## config.mk

```make
export PLATFORM = asap7
export DESIGN_NAME = pmem_arbiter_flat
export DESIGN_NICKNAME = d
export VERILOG_FILES = /design/src/rtl/pmem_arb_pkg.sv /design/src/rtl/pmem_arbiter_if.sv /design/src/rtl/pmem_arb_checker.sv /design/src/rtl/pmem_arb_stats.sv /design/src/rtl/pmem_arbiter.sv /design/src/flat_wrapper.sv
export SDC_FILE = /design/constraint.sdc
export NUM_CORES = 1
export LEC_CHECK = 0
export BUFFER_PORTS_ARGS = -buffer_cell BUFx2_ASAP7_75t_R
export CORE_AREA = 0.8 0.8 46.4 46.6
export CORNER = TC
export DETAILED_ROUTE_END_ITERATION = 10
export DIE_AREA = 0 0 47.2 47.4
export GPL_ROUTABILITY_DRIVEN = 1
export PLACE_DENSITY = 0.35
export SYNTH_ARGS = -nofsm -noshare
export SYNTH_HDL_FRONTEND = slang
export SYNTH_HIERARCHICAL = 1
export SYNTH_MINIMUM_KEEP_SIZE = 0
export SYNTH_SLANG_ARGS = --single-unit
```

## constraint.sdc

```tcl
# times in ps, capacitances in fF
create_clock -name clk -period 220 [get_ports clk]
set_input_delay 11 -clock clk [delete_from_list [all_inputs] [get_ports clk]]
set_output_delay 11 -clock clk [all_outputs]
set_load 2 [all_outputs]
```

## src/rtl/pmem_arb_pkg.sv

```systemverilog
// pmem_arb_pkg
//   Shared types and constants for the physical-memory arbiter slice.
//   Items:
//     LINE_W       cacheline width in bits (matches the caches' s_line)
//     arb_state_t  arbiter FSM states: IDLE, GRANT_I, GRANT_D
package pmem_arb_pkg;

  localparam int LINE_W = 256;

  typedef enum logic [1:0] {
    IDLE    = 2'd0,
    GRANT_I = 2'd1,
    GRANT_D = 2'd2
  } arb_state_t;

endpackage

```

## src/rtl/pmem_arbiter_if.sv

```systemverilog
// pmem_arbiter_if
//   Bundles the I-cache, D-cache and cacheline-adapter pmem signals that meet
//   at the arbiter.
//   Modports:
//     slave   arbiter view: cache requests and adapter results in,
//             cache results and adapter requests out
//     master  environment view (caches + adapter), the mirror of slave
//   Signals:
//     i_pmem_read/i_pmem_address              I-cache line read request
//     i_pmem_rdata/i_pmem_resp                I-cache line data and done
//     d_pmem_read/d_pmem_write/d_pmem_address/d_pmem_wdata   D-cache request
//     d_pmem_rdata/d_pmem_resp                D-cache line data and done
//     ca_read/ca_write/ca_address/ca_wdata    request to cacheline adapter
//     ca_rdata/ca_resp                        result from cacheline adapter
interface pmem_arbiter_if
  import pmem_arb_pkg::*;
#(
  parameter int S_LINE = LINE_W
);

  logic              i_pmem_read;
  logic [31:0]       i_pmem_address;
  logic [S_LINE-1:0] i_pmem_rdata;
  logic              i_pmem_resp;

  logic              d_pmem_read;
  logic              d_pmem_write;
  logic [31:0]       d_pmem_address;
  logic [S_LINE-1:0] d_pmem_wdata;
  logic [S_LINE-1:0] d_pmem_rdata;
  logic              d_pmem_resp;

  logic              ca_read;
  logic              ca_write;
  logic [31:0]       ca_address;
  logic [S_LINE-1:0] ca_wdata;
  logic [S_LINE-1:0] ca_rdata;
  logic              ca_resp;

  modport slave (
    input  i_pmem_read, i_pmem_address,
    output i_pmem_rdata, i_pmem_resp,
    input  d_pmem_read, d_pmem_write, d_pmem_address, d_pmem_wdata,
    output d_pmem_rdata, d_pmem_resp,
    output ca_read, ca_write, ca_address, ca_wdata,
    input  ca_rdata, ca_resp
  );

  modport master (
    output i_pmem_read, i_pmem_address,
    input  i_pmem_rdata, i_pmem_resp,
    output d_pmem_read, d_pmem_write, d_pmem_address, d_pmem_wdata,
    input  d_pmem_rdata, d_pmem_resp,
    input  ca_read, ca_write, ca_address, ca_wdata,
    output ca_rdata, ca_resp
  );

endinterface

```

## src/rtl/pmem_arb_checker.sv

```systemverilog
// pmem_arb_checker
//   Protocol checks for the arbiter's cache-side handshake. Ignored while
//   rst is high.
//   Ports:
//     clk, rst   system clock, synchronous active-high reset
//     i_read     I-cache read request
//     d_read     D-cache read request
//     d_write    D-cache write request
//     state      arbiter FSM state
module pmem_arb_checker
  import pmem_arb_pkg::*;
(
  input logic       clk,
  input logic       rst,
  input logic       i_read,
  input logic       d_read,
  input logic       d_write,
  input arb_state_t state
);

  // The D-cache must never ask for a read and a write in the same cycle.
  a_d_rw_excl: assert property (@(posedge clk) disable iff (rst) !(d_read && d_write))
    else $error("pmem_arb_checker: D-cache read and write asserted together");

  // A granted requester must keep its request up until the adapter responds.
  a_i_hold: assert property (@(posedge clk) disable iff (rst) (state == GRANT_I) |-> i_read)
    else $error("pmem_arb_checker: I-cache dropped its request during a grant");

  a_d_hold: assert property (@(posedge clk) disable iff (rst) (state == GRANT_D) |-> (d_read || d_write))
    else $error("pmem_arb_checker: D-cache dropped its request during a grant");

endmodule

```

## src/rtl/pmem_arb_stats.sv

```systemverilog
// pmem_arb_stats
//   Grant statistics for the pmem arbiter. Present only when the build
//   defines PMEM_ARB_STATS_EN. All counters wrap and clear on rst.
//   Ports:
//     clk, rst        system clock, synchronous active-high reset
//     grant_i         pulse: an I-cache grant is issued this edge
//     grant_d         pulse: a D-cache grant is issued this edge
//     forced_i        pulse: the I grant was forced by the starvation limit
//     i_grant_count   I-cache grants issued
//     d_grant_count   D-cache grants issued
//     starve_events   forced I-cache grants
`ifdef PMEM_ARB_STATS_EN
module pmem_arb_stats (
  input  logic        clk,
  input  logic        rst,
  input  logic        grant_i,
  input  logic        grant_d,
  input  logic        forced_i,
  output logic [31:0] i_grant_count,
  output logic [31:0] d_grant_count,
  output logic [31:0] starve_events
);

  // Count I grants.
  always_ff @(posedge clk) begin
    if (rst) begin
      i_grant_count <= 32'd0;
    end else if (grant_i) begin
      i_grant_count <= i_grant_count + 32'd1;
    end
  end

  // Count D grants.
  always_ff @(posedge clk) begin
    if (rst) begin
      d_grant_count <= 32'd0;
    end else if (grant_d) begin
      d_grant_count <= d_grant_count + 32'd1;
    end
  end

  // Count I grants that overrode a pending D request.
  always_ff @(posedge clk) begin
    if (rst) begin
      starve_events <= 32'd0;
    end else if (forced_i) begin
      starve_events <= starve_events + 32'd1;
    end
  end

endmodule
`endif

```

## src/rtl/pmem_arbiter.sv

```systemverilog
// pmem_arbiter
//   Shares one cacheline adapter between the I-cache (read only) and the
//   D-cache (read/write). The D side has fixed priority; a starvation
//   counter forces an I grant after STARVE_LIMIT consecutive D grants that
//   were issued while I was waiting. Each grant costs one arbitration cycle
//   in IDLE, and a grant lasts until the adapter's ca_resp.
//   Parameters:
//     S_LINE        cacheline width in bits
//     STARVE_LIMIT  D grants tolerated while I waits (>= 1)
//   Ports:
//     clk, rst      system clock, synchronous active-high reset
//     bus           pmem_arbiter_if.slave: both caches' pmem_* and the ca_* port
//   Optional build macro:
//     PMEM_ARB_STATS_EN  adds i_grant_count, d_grant_count, starve_events
//                        (wrapping 32-bit counters, cleared by rst)
module pmem_arbiter
  import pmem_arb_pkg::*;
#(
  parameter int S_LINE       = LINE_W,
  parameter int STARVE_LIMIT = 4
) (
  input  logic          clk,
  input  logic          rst,
  pmem_arbiter_if.slave bus
`ifdef PMEM_ARB_STATS_EN
  ,
  output logic [31:0]   i_grant_count,
  output logic [31:0]   d_grant_count,
  output logic [31:0]   starve_events
`endif
);

  localparam int CNT_W = $clog2(STARVE_LIMIT + 1);
  localparam logic [CNT_W-1:0] LIMIT_C = CNT_W'(STARVE_LIMIT);

  arb_state_t       state_r;
  arb_state_t       state_next_s;
  logic [CNT_W-1:0] starve_cnt_r;
  logic [CNT_W-1:0] starve_cnt_next_s;
  logic             i_req_s;
  logic             d_req_s;
  logic             starve_hit_s;

  assign i_req_s = bus.i_pmem_read;
  assign d_req_s = bus.d_pmem_read | bus.d_pmem_write;
  // I has waited through STARVE_LIMIT D grants and must go next.
  assign starve_hit_s = i_req_s && (starve_cnt_r == LIMIT_C);

  // Next-state and starvation-count decision.
  always_comb begin
    state_next_s      = state_r;
    starve_cnt_next_s = starve_cnt_r;
    case (state_r)
      IDLE: begin
        if (d_req_s && !starve_hit_s) begin
          state_next_s = GRANT_D;
          if (i_req_s) begin
            // starve_hit_s is clear here, so the count is below the limit
            // and the increment cannot pass it.
            starve_cnt_next_s = starve_cnt_r + CNT_W'(1'b1);
          end else begin
            starve_cnt_next_s = {CNT_W{1'b0}};
          end
        end else if (i_req_s) begin
          state_next_s      = GRANT_I;
          starve_cnt_next_s = {CNT_W{1'b0}};
        end else begin
          state_next_s      = IDLE;
          starve_cnt_next_s = {CNT_W{1'b0}};
        end
      end
      GRANT_I: begin
        if (bus.ca_resp) begin
          state_next_s = IDLE;
        end else begin
          state_next_s = GRANT_I;
        end
      end
      GRANT_D: begin
        if (bus.ca_resp) begin
          state_next_s = IDLE;
        end else begin
          state_next_s = GRANT_D;
        end
      end
      default: begin
        state_next_s      = IDLE;
        starve_cnt_next_s = {CNT_W{1'b0}};
      end
    endcase
  end

  // State and starvation-count registers.
  always_ff @(posedge clk) begin
    if (rst) begin
      state_r      <= IDLE;
      starve_cnt_r <= {CNT_W{1'b0}};
    end else begin
      state_r      <= state_next_s;
      starve_cnt_r <= starve_cnt_next_s;
    end
  end

  // Route the granted requester onto the adapter; ca_resp only reaches the
  // owner of the current grant, so a stray response in IDLE goes nowhere.
  always_comb begin
    bus.ca_read     = 1'b0;
    bus.ca_write    = 1'b0;
    bus.ca_address  = 32'h0000_0000;
    bus.ca_wdata    = {S_LINE{1'b0}};
    bus.i_pmem_resp = 1'b0;
    bus.d_pmem_resp = 1'b0;
    case (state_r)
      IDLE: begin
        bus.ca_read = 1'b0;
      end
      GRANT_I: begin
        bus.ca_read     = bus.i_pmem_read;
        bus.ca_address  = bus.i_pmem_address;
        bus.i_pmem_resp = bus.ca_resp;
      end
      GRANT_D: begin
        bus.ca_read     = bus.d_pmem_read;
        bus.ca_write    = bus.d_pmem_write;
        bus.ca_address  = bus.d_pmem_address;
        bus.ca_wdata    = bus.d_pmem_wdata;
        bus.d_pmem_resp = bus.ca_resp;
      end
      default: begin
        bus.ca_read = 1'b0;
      end
    endcase
  end

  // Line data goes to both caches; only the owner sees a resp.
  assign bus.i_pmem_rdata = bus.ca_rdata;
  assign bus.d_pmem_rdata = bus.ca_rdata;

  pmem_arb_checker u_checker (
    .clk     (clk),
    .rst     (rst),
    .i_read  (bus.i_pmem_read),
    .d_read  (bus.d_pmem_read),
    .d_write (bus.d_pmem_write),
    .state   (state_r)
  );

`ifdef PMEM_ARB_STATS_EN
  logic grant_i_s;
  logic grant_d_s;
  logic forced_i_s;

  assign grant_i_s  = (state_r == IDLE) && (state_next_s == GRANT_I);
  assign grant_d_s  = (state_r == IDLE) && (state_next_s == GRANT_D);
  // An I grant is forced when D was also asking in that arbitration cycle.
  assign forced_i_s = grant_i_s && d_req_s;

  pmem_arb_stats u_stats (
    .clk           (clk),
    .rst           (rst),
    .grant_i       (grant_i_s),
    .grant_d       (grant_d_s),
    .forced_i      (forced_i_s),
    .i_grant_count (i_grant_count),
    .d_grant_count (d_grant_count),
    .starve_events (starve_events)
  );
`endif

endmodule

```

## src/flat_wrapper.sv

```systemverilog
// flat-port wrapper written by rule: the top's interface ports become plain ports
module pmem_arbiter_flat import pmem_arb_pkg::*;
#(
  parameter int S_LINE       = LINE_W,
  parameter int STARVE_LIMIT = 4
)
  (clk, rst, bus_i_pmem_read, bus_i_pmem_address, bus_i_pmem_rdata, bus_i_pmem_resp, bus_d_pmem_read, bus_d_pmem_write, bus_d_pmem_address, bus_d_pmem_wdata, bus_d_pmem_rdata, bus_d_pmem_resp, bus_ca_read, bus_ca_write, bus_ca_address, bus_ca_wdata, bus_ca_rdata, bus_ca_resp);
  pmem_arbiter_if #(.S_LINE(S_LINE)) bus_i ();
  input  logic clk;
  input  logic rst;
  input wire logic [$bits(bus_i.i_pmem_read)-1:0] bus_i_pmem_read;
  input wire logic [$bits(bus_i.i_pmem_address)-1:0] bus_i_pmem_address;
  output wire logic [$bits(bus_i.i_pmem_rdata)-1:0] bus_i_pmem_rdata;
  output wire logic [$bits(bus_i.i_pmem_resp)-1:0] bus_i_pmem_resp;
  input wire logic [$bits(bus_i.d_pmem_read)-1:0] bus_d_pmem_read;
  input wire logic [$bits(bus_i.d_pmem_write)-1:0] bus_d_pmem_write;
  input wire logic [$bits(bus_i.d_pmem_address)-1:0] bus_d_pmem_address;
  input wire logic [$bits(bus_i.d_pmem_wdata)-1:0] bus_d_pmem_wdata;
  output wire logic [$bits(bus_i.d_pmem_rdata)-1:0] bus_d_pmem_rdata;
  output wire logic [$bits(bus_i.d_pmem_resp)-1:0] bus_d_pmem_resp;
  output wire logic [$bits(bus_i.ca_read)-1:0] bus_ca_read;
  output wire logic [$bits(bus_i.ca_write)-1:0] bus_ca_write;
  output wire logic [$bits(bus_i.ca_address)-1:0] bus_ca_address;
  output wire logic [$bits(bus_i.ca_wdata)-1:0] bus_ca_wdata;
  input wire logic [$bits(bus_i.ca_rdata)-1:0] bus_ca_rdata;
  input wire logic [$bits(bus_i.ca_resp)-1:0] bus_ca_resp;
  assign bus_i.i_pmem_read = bus_i_pmem_read;
  assign bus_i.i_pmem_address = bus_i_pmem_address;
  assign bus_i_pmem_rdata = bus_i.i_pmem_rdata;
  assign bus_i_pmem_resp = bus_i.i_pmem_resp;
  assign bus_i.d_pmem_read = bus_d_pmem_read;
  assign bus_i.d_pmem_write = bus_d_pmem_write;
  assign bus_i.d_pmem_address = bus_d_pmem_address;
  assign bus_i.d_pmem_wdata = bus_d_pmem_wdata;
  assign bus_d_pmem_rdata = bus_i.d_pmem_rdata;
  assign bus_d_pmem_resp = bus_i.d_pmem_resp;
  assign bus_ca_read = bus_i.ca_read;
  assign bus_ca_write = bus_i.ca_write;
  assign bus_ca_address = bus_i.ca_address;
  assign bus_ca_wdata = bus_i.ca_wdata;
  assign bus_i.ca_rdata = bus_ca_rdata;
  assign bus_i.ca_resp = bus_ca_resp;
  pmem_arbiter #(.S_LINE(S_LINE), .STARVE_LIMIT(STARVE_LIMIT)) u_core (.clk(clk), .rst(rst), .bus(bus_i));
endmodule
```

==> run summary, run 1 <==
Dpl ws - -20.13 ps
Min Hold Slack - 7.093 ps
Area of placed instances - 93.98 um2
M4 routed WL - 5.844 mm
Power Density - 7595 mW/mm2
Worst setup EP type - primary output
Share of the yosys chip area belonging to registers - 1.984%
Post-synthesis adder-cell area fraction - 0%
Total CTS buffers - 3
Final setup viols - 295
Die height - 47.40 um
Worst setup margin - -56.15 ps
Vias in the first global route - 8897
Final hold violation count - 0
Gpl congestion - 0.5923
Net Sw Power - 348.8 uW
Pin count of the biggest net entering global routing - 78
Starting DRT DRC Count - 181
Final core occ - 5.347%
Max Freq - 3.621 GHz
Layout Cell Area excl Fill - 111.2 um2
Fin nets - 1627
Cells taking the most area after synthesis - BUFx2, AND3x1, AO22x1
Layout cell share with drive strength beyond 1 - 71.46%
Worst slew pin tran - 109.9 ps
Hold WC Path Type - in -> reg
Slew headroom - 65.67%
Simple-Gate Fraction of Synth Area - 32.43%
Leakage - 0.1274 uW
Final Max Slew Viols - 0
Largest family of logic cells by synthesized area - buffers and inverters
Routed len/inst - 12.65 um
RSZ-0062 raised after global routing - true
Max cap viols - 0
Most common cell in the netlist - BUFx2
Clock slew at reported path FFs - 7 ps
XOR/XNOR Fraction of Synth Area - 0.4364%
Worst-Skew Late Latency - 36 ps
DR top layer - M7
Status - complete, but fails checks
# H-tree levels - 1
Netlist cell types - 23
WL final - 18.55 mm
Detailed-route via count - 9846
Crit Path Max Fanout - 39
Port bufs - 617
Post-Synthesis Cell Area - 73.50 um2
Top_reg_cell synth - DFFHQNx1
Area leader, netlist - BUFx2
Required @ worst endpoint - 209 ps
Rows - 169
Syn-to-layout area delta - 51.30%
Routed wl M3 - 3.943 mm
Crit share post-route - 125.5%
Setup TNS - -11906 ps
Maximum VDD drop - 3.121 mV
Starting Density - 3.534%
Die W - 47.20 um
Core ar. - 0.002080 mm2
Syn Inst Count - 900
Crit Path Category - reg -> out
Post-synthesis register bit count - 5
N_diodes - 0
Root buffer cell - BUFx16f
GR Overflow Total - 0
Vias per inst - 6.712
CTS sink cnt - 5
Seq pwr share - 3.8%
Die area - 0.002237 mm2
DRC Markers - 0
Worst Skew - 0.6657 ps
Combinational Power Share - 82.3%
Failing checks - negative setup slack
Ports - 1386
Top post-synthesis cells by count - BUFx2, AND3x1, AO22x1
Power Internal - 495.7 uW
Clock buffer depth - 2
Complex-gate fraction of the synthesized area - 7.260%
Worst Setup Start Kind - flip-flop
Yosys warnings - 33
Post-synth ARST share - 0%
Final HPWL DP - 17.41 mm
Detailed Routing Iterations Pass 1 - 4
Syn Area/Cell - 0.08166 um2
First-pass GRT wire length - 20.19 mm
Clk pwr share - 13.9%
WP data arrival - 265 ps
GRT Overall Usage - 9.269%
Area share of the largest cell type after synthesis - 56.24%
Mapped Nets - 1482
CTS tree - done
Fin crit period - 276.2 ps
Sw Ratio - 41.29%
WL M2 - 3.645 mm
Post-route ant nets - 0
-- power groups by stage --
stage / logic, uW / clock network, uW / registers (uW)
after floorplan: 467 / 0 / 31.9
after global placement: 574 / 0 / 31.9
after detailed placement: 572 / 0 / 31.9
after CTS: 608 / 118 / 31.7
after global routing: 735 / 121 / 31.8
final: 695 / 118 / 31.8
-- routing by layer --
metal,GRT usage [%],vias to the layer above
M1,-,2750
M4,16.63,1197
M3,8.237,1240
M6,1.667,30
M7,0.1029,-
M5,14.30,169
M2,9.420,4460
-- sequential cells by signal (all words and copies together) (netlist names) --
register	count
u_core/state_r	2
u_core/starve_cnt_r	3
-- layout make-up --
cell class,instances,area [um2]
well taps,423,12.33
flip-flops and latches,5,1.502
repair inverters,2,0.2916
inverters,7,0.4082
multi-input cells,316,30.50
fillers,7668,1968
clock buffers,4,1.035
repair buffers,710,65.13
-- cells by family (layout without fill, tap and decap cells) --
kind of cell / count (synthesis) / after routing
AOI/OAI and AO/OA: 40 / 40
DFF: 5 / 5
xor gates and xnor gates: 2 / 2
buffers and inverters: 582 / 723
and+or+nand+nor: 271 / 274
-- per-stage QoR --
step	std cells	total power, uW
6_report	1467	844.6
5_1_grt	1467	887.8
4_1_cts	1427	757.6
3_5_place_dp	1408	603.9
3_3_place_gp	1408	605.6
2_1_floorplan	900	498.6
-- path summary, 6_finish.rpt --
check | slack, ps | startpoint | endpoint | cells past startpoint
min reg2reg | 87 | u_core/starve_cnt_r[2] | u_core/starve_cnt_r[2] | 2
min | 7 | rst | u_core/state_r[0] | 3
max reg2reg | -44 | u_core/state_r[0] | u_core/starve_cnt_r[2] | 7
max | -56 | u_core/state_r[0] | bus_ca_wdata[225] | 5
-- placed cells by master (no fill, tap or decap), types with 2 or more instances in the layout --
cell,instances
AND2x6,2
OR2x2,2
INVx1,6
BUFx16f,5
AND3x1,257
BUFx3,165
AO22x2,9
BUFx12f,42
BUFx2,467
AND2x2,2
DFFHQNx1,3
BUFx4,5
AND2x4,3
AND3x4,3
BUFx6f,25
INVx8,3
NOR2x1,2
BUFx4f,4
AO22x1,26
-- critical path: stages (launching register included) --
cell and delay [ps]:
DFFHQNx3 70, BUFx3 25, BUFx6f 20, BUFx16f 26
AND3x1 35, BUFx2 25
-- timing repair --
item	4_1_cts	5_1_grt
endpoints found under the setup margin	294	295
hold buffers	1	0
setup buffers	6	15
pin swaps	2	11
resized for setup	92	224
gates cloned	8	26
hold endpoints to repair	1	0
No activity file was read; power rests on OpenSTA's default activity.
==> run 2: changes to the inputs <==
BUFFER_PORTS_ARGS = not set   (was -buffer_cell BUFx2_ASAP7_75t_R)
CORE_AREA = 0.8 0.8 46.8 47   (was 0.8 0.8 46.4 46.6)
DIE_AREA = 0 0 47.6 47.8   (was 0 0 47.2 47.4)
DONT_BUFFER_PORTS = 1   (was not set)
GPL_TIMING_DRIVEN = 0   (was not set)
PLACE_DENSITY = 0.3   (was 0.35)
==> run summary, run 2 (synthesis gave the netlist of run 1 again) <==
M4 Usage GRT - 14.12% (-2.5 points)
N_diodes - 0 (unchanged)
Gpl congestion - 0.6262 (+5.7%)
Layout cell share with drive strength beyond 1 - 89.25% (+18 points)
Final HPWL DP - 17.23 mm (-1.1%)
Hold WC Path Type - in -> reg
GR Overflow Total - 0 (unchanged)
First-pass GRT wire length - 19.16 mm (-5.1%)
Largest reg by FF count - u_core/starve_cnt_r
Routed len/inst - 13.19 um (+4.3%)
Syn-to-layout area delta - 40.63%
Maximum VDD drop - 1.793 mV (-43%)
Max Freq - 4.026 GHz (+11%)
Total CTS buffers - 3 (unchanged)
Final Max Slew Viols - 0 (unchanged)
Worst setup margin - -28.37 ps (+27.78 ps)
Starting DRT DRC Count - 168 (-7.2%)
Cells after DPL - 1328 (-5.7%)
CTS sink cnt - 5 (unchanged)
Failing checks - negative setup slack
DRC Markers - 0 (unchanged)
Crit share post-route - 112.9% (-13 points)
Pin count of the biggest net entering global routing - 11 (-86%)
Die W - 47.60 um (+0.85%)
Worst R2R Start - u_core/starve_cnt_r[0]
Fin cells - 1340 (-8.7%)
Fin nets - 1495 (-8.1%)
Final setup viols - 278 (-5.8%)
Root buffer cell - BUFx16f
Min-delay src - bus_ca_resp
Rows - 171 (+1.2%)
Top Usage Layer GRT - M4
Top flop regs - u_core/starve_cnt_r: 3 flops, u_core/state_r: 2 flops
Vias per inst - 6.988 (+4.1%)
Most common cell after layout, fill and taps aside - BUFx2
Fin crit period - 248.4 ps (-27.78 ps)
Largest register FFs - 3 (unchanged)
Final hold violation count - 0 (unchanged)
Status - complete, but fails checks
Worst setup EP type - primary output
Most frequent cells in the layout - BUFx2, AND3x2, AND3x4, AND3x1, AO22x2
Clock slew at reported path FFs - 7 ps (about the same)
M2 track demand over resource - 11.74% (+2.3 points)
CP Launch Point - u_core/state_r[1]
WL final - 17.68 mm (-4.7%)
RSZ-0062 raised after global routing - true
Die height - 47.80 um (+0.84%)
Die area - 0.002275 mm2 (+1.7%)
WP data arrival - 237 ps (-28 ps)
Port bufs - 0 (-100%)
Crit Path Max Fanout - 10 (-74%)
Max cap viols - 0 (unchanged)
GRT Overall Usage - 8.851% (-0.42 points)
# H-tree levels - 1 (unchanged)
Crit Path Category - reg -> out
Worst Setup Start Kind - flip-flop
Post-route ant nets - 0 (unchanged)
Power Density - 8546 mW/mm2 (+13%)
Leakage - 0.09721 uW (-24%)
Min Hold Slack - 9.136 ps (+2.044 ps)
Required @ worst endpoint - 209 ps (about the same)
Vias in the first global route - 8686 (-2.4%)
Clock buffer depth - 2 (unchanged)
Detailed Routing Iterations Pass 1 - 4 (unchanged)
Detailed-route via count - 9364 (-4.9%)
Worst Skew - 0.7698 ps (+0.1041 ps)
Ports - 1386 (unchanged)
Core ar. - 0.002122 mm2 (+2.0%)
CTS tree - done
Starting Density - 3.464% (-0.070 points)
M3 global-route usage - 11.74% (+3.5 points)
Slew headroom - 78.81% (+13 points)
Worst-Skew Late Latency - 38 ps (+2 ps)
Worst slew pin tran - 67.81 ps (-42.05 ps)
-- run 2: path summary, 6_finish.rpt --
kind / endpoint / slack, ps / depth (start not counted)
max: bus_ca_address[11] / -28 / 5
min: u_core/state_r[0] / 9 / 3
max reg2reg: u_core/starve_cnt_r[2] / 10 / 4
min reg2reg: u_core/starve_cnt_r[2] / 79 / 2
-- run 2: layout make-up --
class / instances / area [um2]
Buffer: 573 / 45.68
Fill cell: 7505 / 2018
Sequential cell: 5 / 1.473
Timing Repair Buffer: 10 / 0.8165
Multi-Input combinational cell: 313 / 41.51
Inverter: 7 / 0.3645
Clock buffer: 4 / 1.035
Tap cell: 428 / 12.48
-- run 2: routing by layer --
| layer | up-vias | routed length, um |
|---|---|---|
| M2 | 4187 | 4346 |
| M7 | - | 4 |
| M6 | 2 | 1 |
| M4 | 769 | 5100 |
| M1 | 2483 | - |
| M3 | 1911 | 5364 |
| M5 | 12 | 2860 |
-- run 2: power by group --
part	switching, uW	leakage, uW	internal (uW)
Clock	20.2	0.00160	97.9
Combinational	437	0.0944	297
Sequential	2.10	0.00116	29.4
-- run 2: worst max-delay path, cell delays in order (launching register included) --
cell and delay [ps]:
DFFHQNx2 67, INVx5 22, BUFx3 22, AND2x4 24, BUFx6f 25, AO22x2 32
-- run 2: stage by stage --
stage          total power [uW]  TNS (ps)  setup WS, ps  area, um2  utilization (%)
2_1_floorplan             498.6         0         16.55      73.50                -
3_3_place_gp              700.2     -6188        -55.93      85.98            4.052
3_5_place_dp              697.5     -6183        -56.34      85.98            4.052
4_1_cts                   888.6     -8323        -38.32      98.98            4.665
5_1_grt                   933.0     -8536        -40.30      103.4            4.871
6_report                  883.3     -4951        -28.37      103.4            4.871
-- run 2: timing repair --
action,CTS,global route
resized for setup,346,81
pin swaps,8,0
hold endpoints to repair,4,0
hold buffers,4,0
setup endpoints to repair,291,282
setup buffers,6,0
==> run 3: changes to the inputs <==
CORE_AREA = 0.8 0.8 46.2 46.4   (was 0.8 0.8 46.8 47)
DIE_AREA = 0 0 47 47.2   (was 0 0 47.6 47.8)
==> run summary, run 3 (synthesis gave the netlist of run 1 again) <==
Status - complete, but fails checks
Failing checks - negative setup slack
Clock buffer depth - 2 (unchanged)
GRT Overall Usage - 9.128% (+0.28 points)
Required @ worst endpoint - 209 ps (about the same)
Fin crit period - 248.7 ps (+0.3105 ps)
Core ar. - 0.002058 mm2 (-3.0%)
Final HPWL DP - 17.34 mm (+0.62%)
Clk pwr share - 13.9% (+0.5 points)
Fin nets - 1494 (-0.067%)
Max cap viols - 0 (unchanged)
Vias in the first global route - 8601 (-0.98%)
Final Max Slew Viols - 0 (unchanged)
Die area - 0.002218 mm2 (-2.5%)
Setup TNS - -4945 ps (+6.810 ps)
Slew headroom - 80.82% (+2.0 points)
Worst Setup Start Kind - flip-flop
Most common cell after layout, fill and taps aside - BUFx2
Vias per inst - 7.248 (+3.7%)
Worst Skew - 0.7603 ps (-0.009510 ps)
Worst setup margin - -28.68 ps (-0.3105 ps)
First-pass GRT wire length - 19.38 mm (+1.2%)
Final core occ - 4.865% (-0.0068 points)
Ports - 1386 (unchanged)
Detailed-route via count - 9654 (+3.1%)
Crit Path Max Fanout - 10 (unchanged)
Rows - 168 (-1.8%)
Max Freq - 4.021 GHz (-0.12%)
Power Density - 8583 mW/mm2 (+0.43%)
Die height - 47.20 um (-1.3%)
Final setup viols - 280 (+0.72%)
Most frequent cells in the layout - BUFx2, AND3x2, AND3x1, AND3x4, BUFx6f
Sw Ratio - 52.28% (+0.33 points)
RSZ-0062 raised after global routing - true
Pin count of the biggest net entering global routing - 11 (unchanged)
Largest register FFs - 3 (unchanged)
Hold WC Path Type - in -> reg
Net Sw Power - 449.1 uW (-2.1%)
Combinational Power Share - 82.5% (-0.6 points)
Crit share post-route - 113.0% (+0.14 points)
Power Internal - 409.8 uW (-3.4%)
CTS tree - done
WP data arrival - 238 ps (about the same)
CTS sink cnt - 5 (unchanged)
Min Hold Slack - 6.033 ps (-3.103 ps)
Worst slew pin tran - 61.39 ps (-6.425 ps)
WL final - 17.85 mm (+0.96%)
Clock slew at reported path FFs - 7 ps (about the same)
Syn-to-layout area delta - 36.18%
Gpl congestion - 0.6286 (+0.38%)
Starting DRT DRC Count - 182 (+8.3%)
Largest reg by FF count - u_core/starve_cnt_r
Total CTS buffers - 3 (unchanged)
Top flop regs - u_core/starve_cnt_r: 3 flops, u_core/state_r: 2 flops
Die W - 47 um (-1.3%)
Starting Density - 3.572% (+0.11 points)
Root buffer cell - BUFx16f
Seq pwr share - 3.7% (about the same)
Fill cells - 7270 (-3.1%)
# H-tree levels - 1 (unchanged)
Post-route ant nets - 0 (unchanged)
GR Overflow Total - 0 (unchanged)
Port bufs - 0 (unchanged)
N_diodes - 0 (unchanged)
Crit Path Category - reg -> out
DRC Markers - 0 (unchanged)
Routed len/inst - 13.40 um (+1.6%)
Leakage - 0.09514 uW (-2.1%)
Maximum VDD drop - 2.950 mV (+64%)
Final hold violation count - 0 (unchanged)
Worst setup EP type - primary output
Worst-Skew Late Latency - 36 ps (-2 ps)
Detailed Routing Iterations Pass 1 - 4 (unchanged)
Layout cell share with drive strength beyond 1 - 89.57% (+0.32 points)
## run 3: layout make-up
class                      instances  area (um2)  area share (%)
buffer                           575       45.93           45.88
tap                              421       12.28           12.27
multi-input combinational        313       38.39           38.35
sequential                         5       1.473           1.471
timing repair buffer               7      0.6269          0.6264
clock buffer                       4       1.035           1.034
inverter                           7      0.3645          0.3642
## run 3: critical path: stages (launching register included)
cell	delay, ps
DFFHQNx2	66
INVx5	25
BUFx6f	29
BUFx3	31
AND3x2	42
## run 3: repair_timing
action / in CTS / in global routing
hold buffers: 3 / 0
resized for setup: 335 / 64
setup buffers: 2 / 1
cloned: 0 / 1
pin swaps: 4 / 5
hold endpoints to repair: 2 / 0
setup endpoints to repair: 291 / 286
## run 3: routing by layer
layer	GRT usage [%]	wire length, um
M2	11.38	4126
M3	11.55	5136
M4	16.18	5662
M5	8.212	2861
M6	0.1785	53
M7	0	6
## run 3: path summary, 6_finish.rpt
kind / start / to / slack (ps) / cells past startpoint
max: u_core/state_r[1] / bus_ca_wdata[235] / -29 / 4
min: bus_i_pmem_read / u_core/starve_cnt_r[0] / 6 / 2
max reg2reg: u_core/starve_cnt_r[0] / u_core/starve_cnt_r[2] / 7 / 4
min reg2reg: u_core/starve_cnt_r[2] / u_core/starve_cnt_r[2] / 80 / 2
## run 3: power by group through the flow
| stage | registers (uW) | logic (uW) | clock network [uW] |
|---|---|---|---|
| after floorplan | 31.9 | 467 | 0 |
| final | 31.5 | 708 | 119 |
| after CTS | 31.5 | 716 | 119 |
| after global routing | 31.6 | 751 | 121 |
| after global placement | 32.2 | 659 | 0 |
| after detailed placement | 32.1 | 656 | 0 |
## run 3: metrics by stage
step	total power [uW]	setup slack [ps]	std cells	area (um2)
2_1_floorplan	498.6	16.55	900	73.50
3_3_place_gp	690.7	-45.48	1321	85.77
3_5_place_dp	687.8	-45.72	1321	85.77
4_1_cts	866.5	-31.76	1330	96.93
5_1_grt	904.1	-35.58	1332	100.1
6_report	859.1	-28.68	1332	100.1
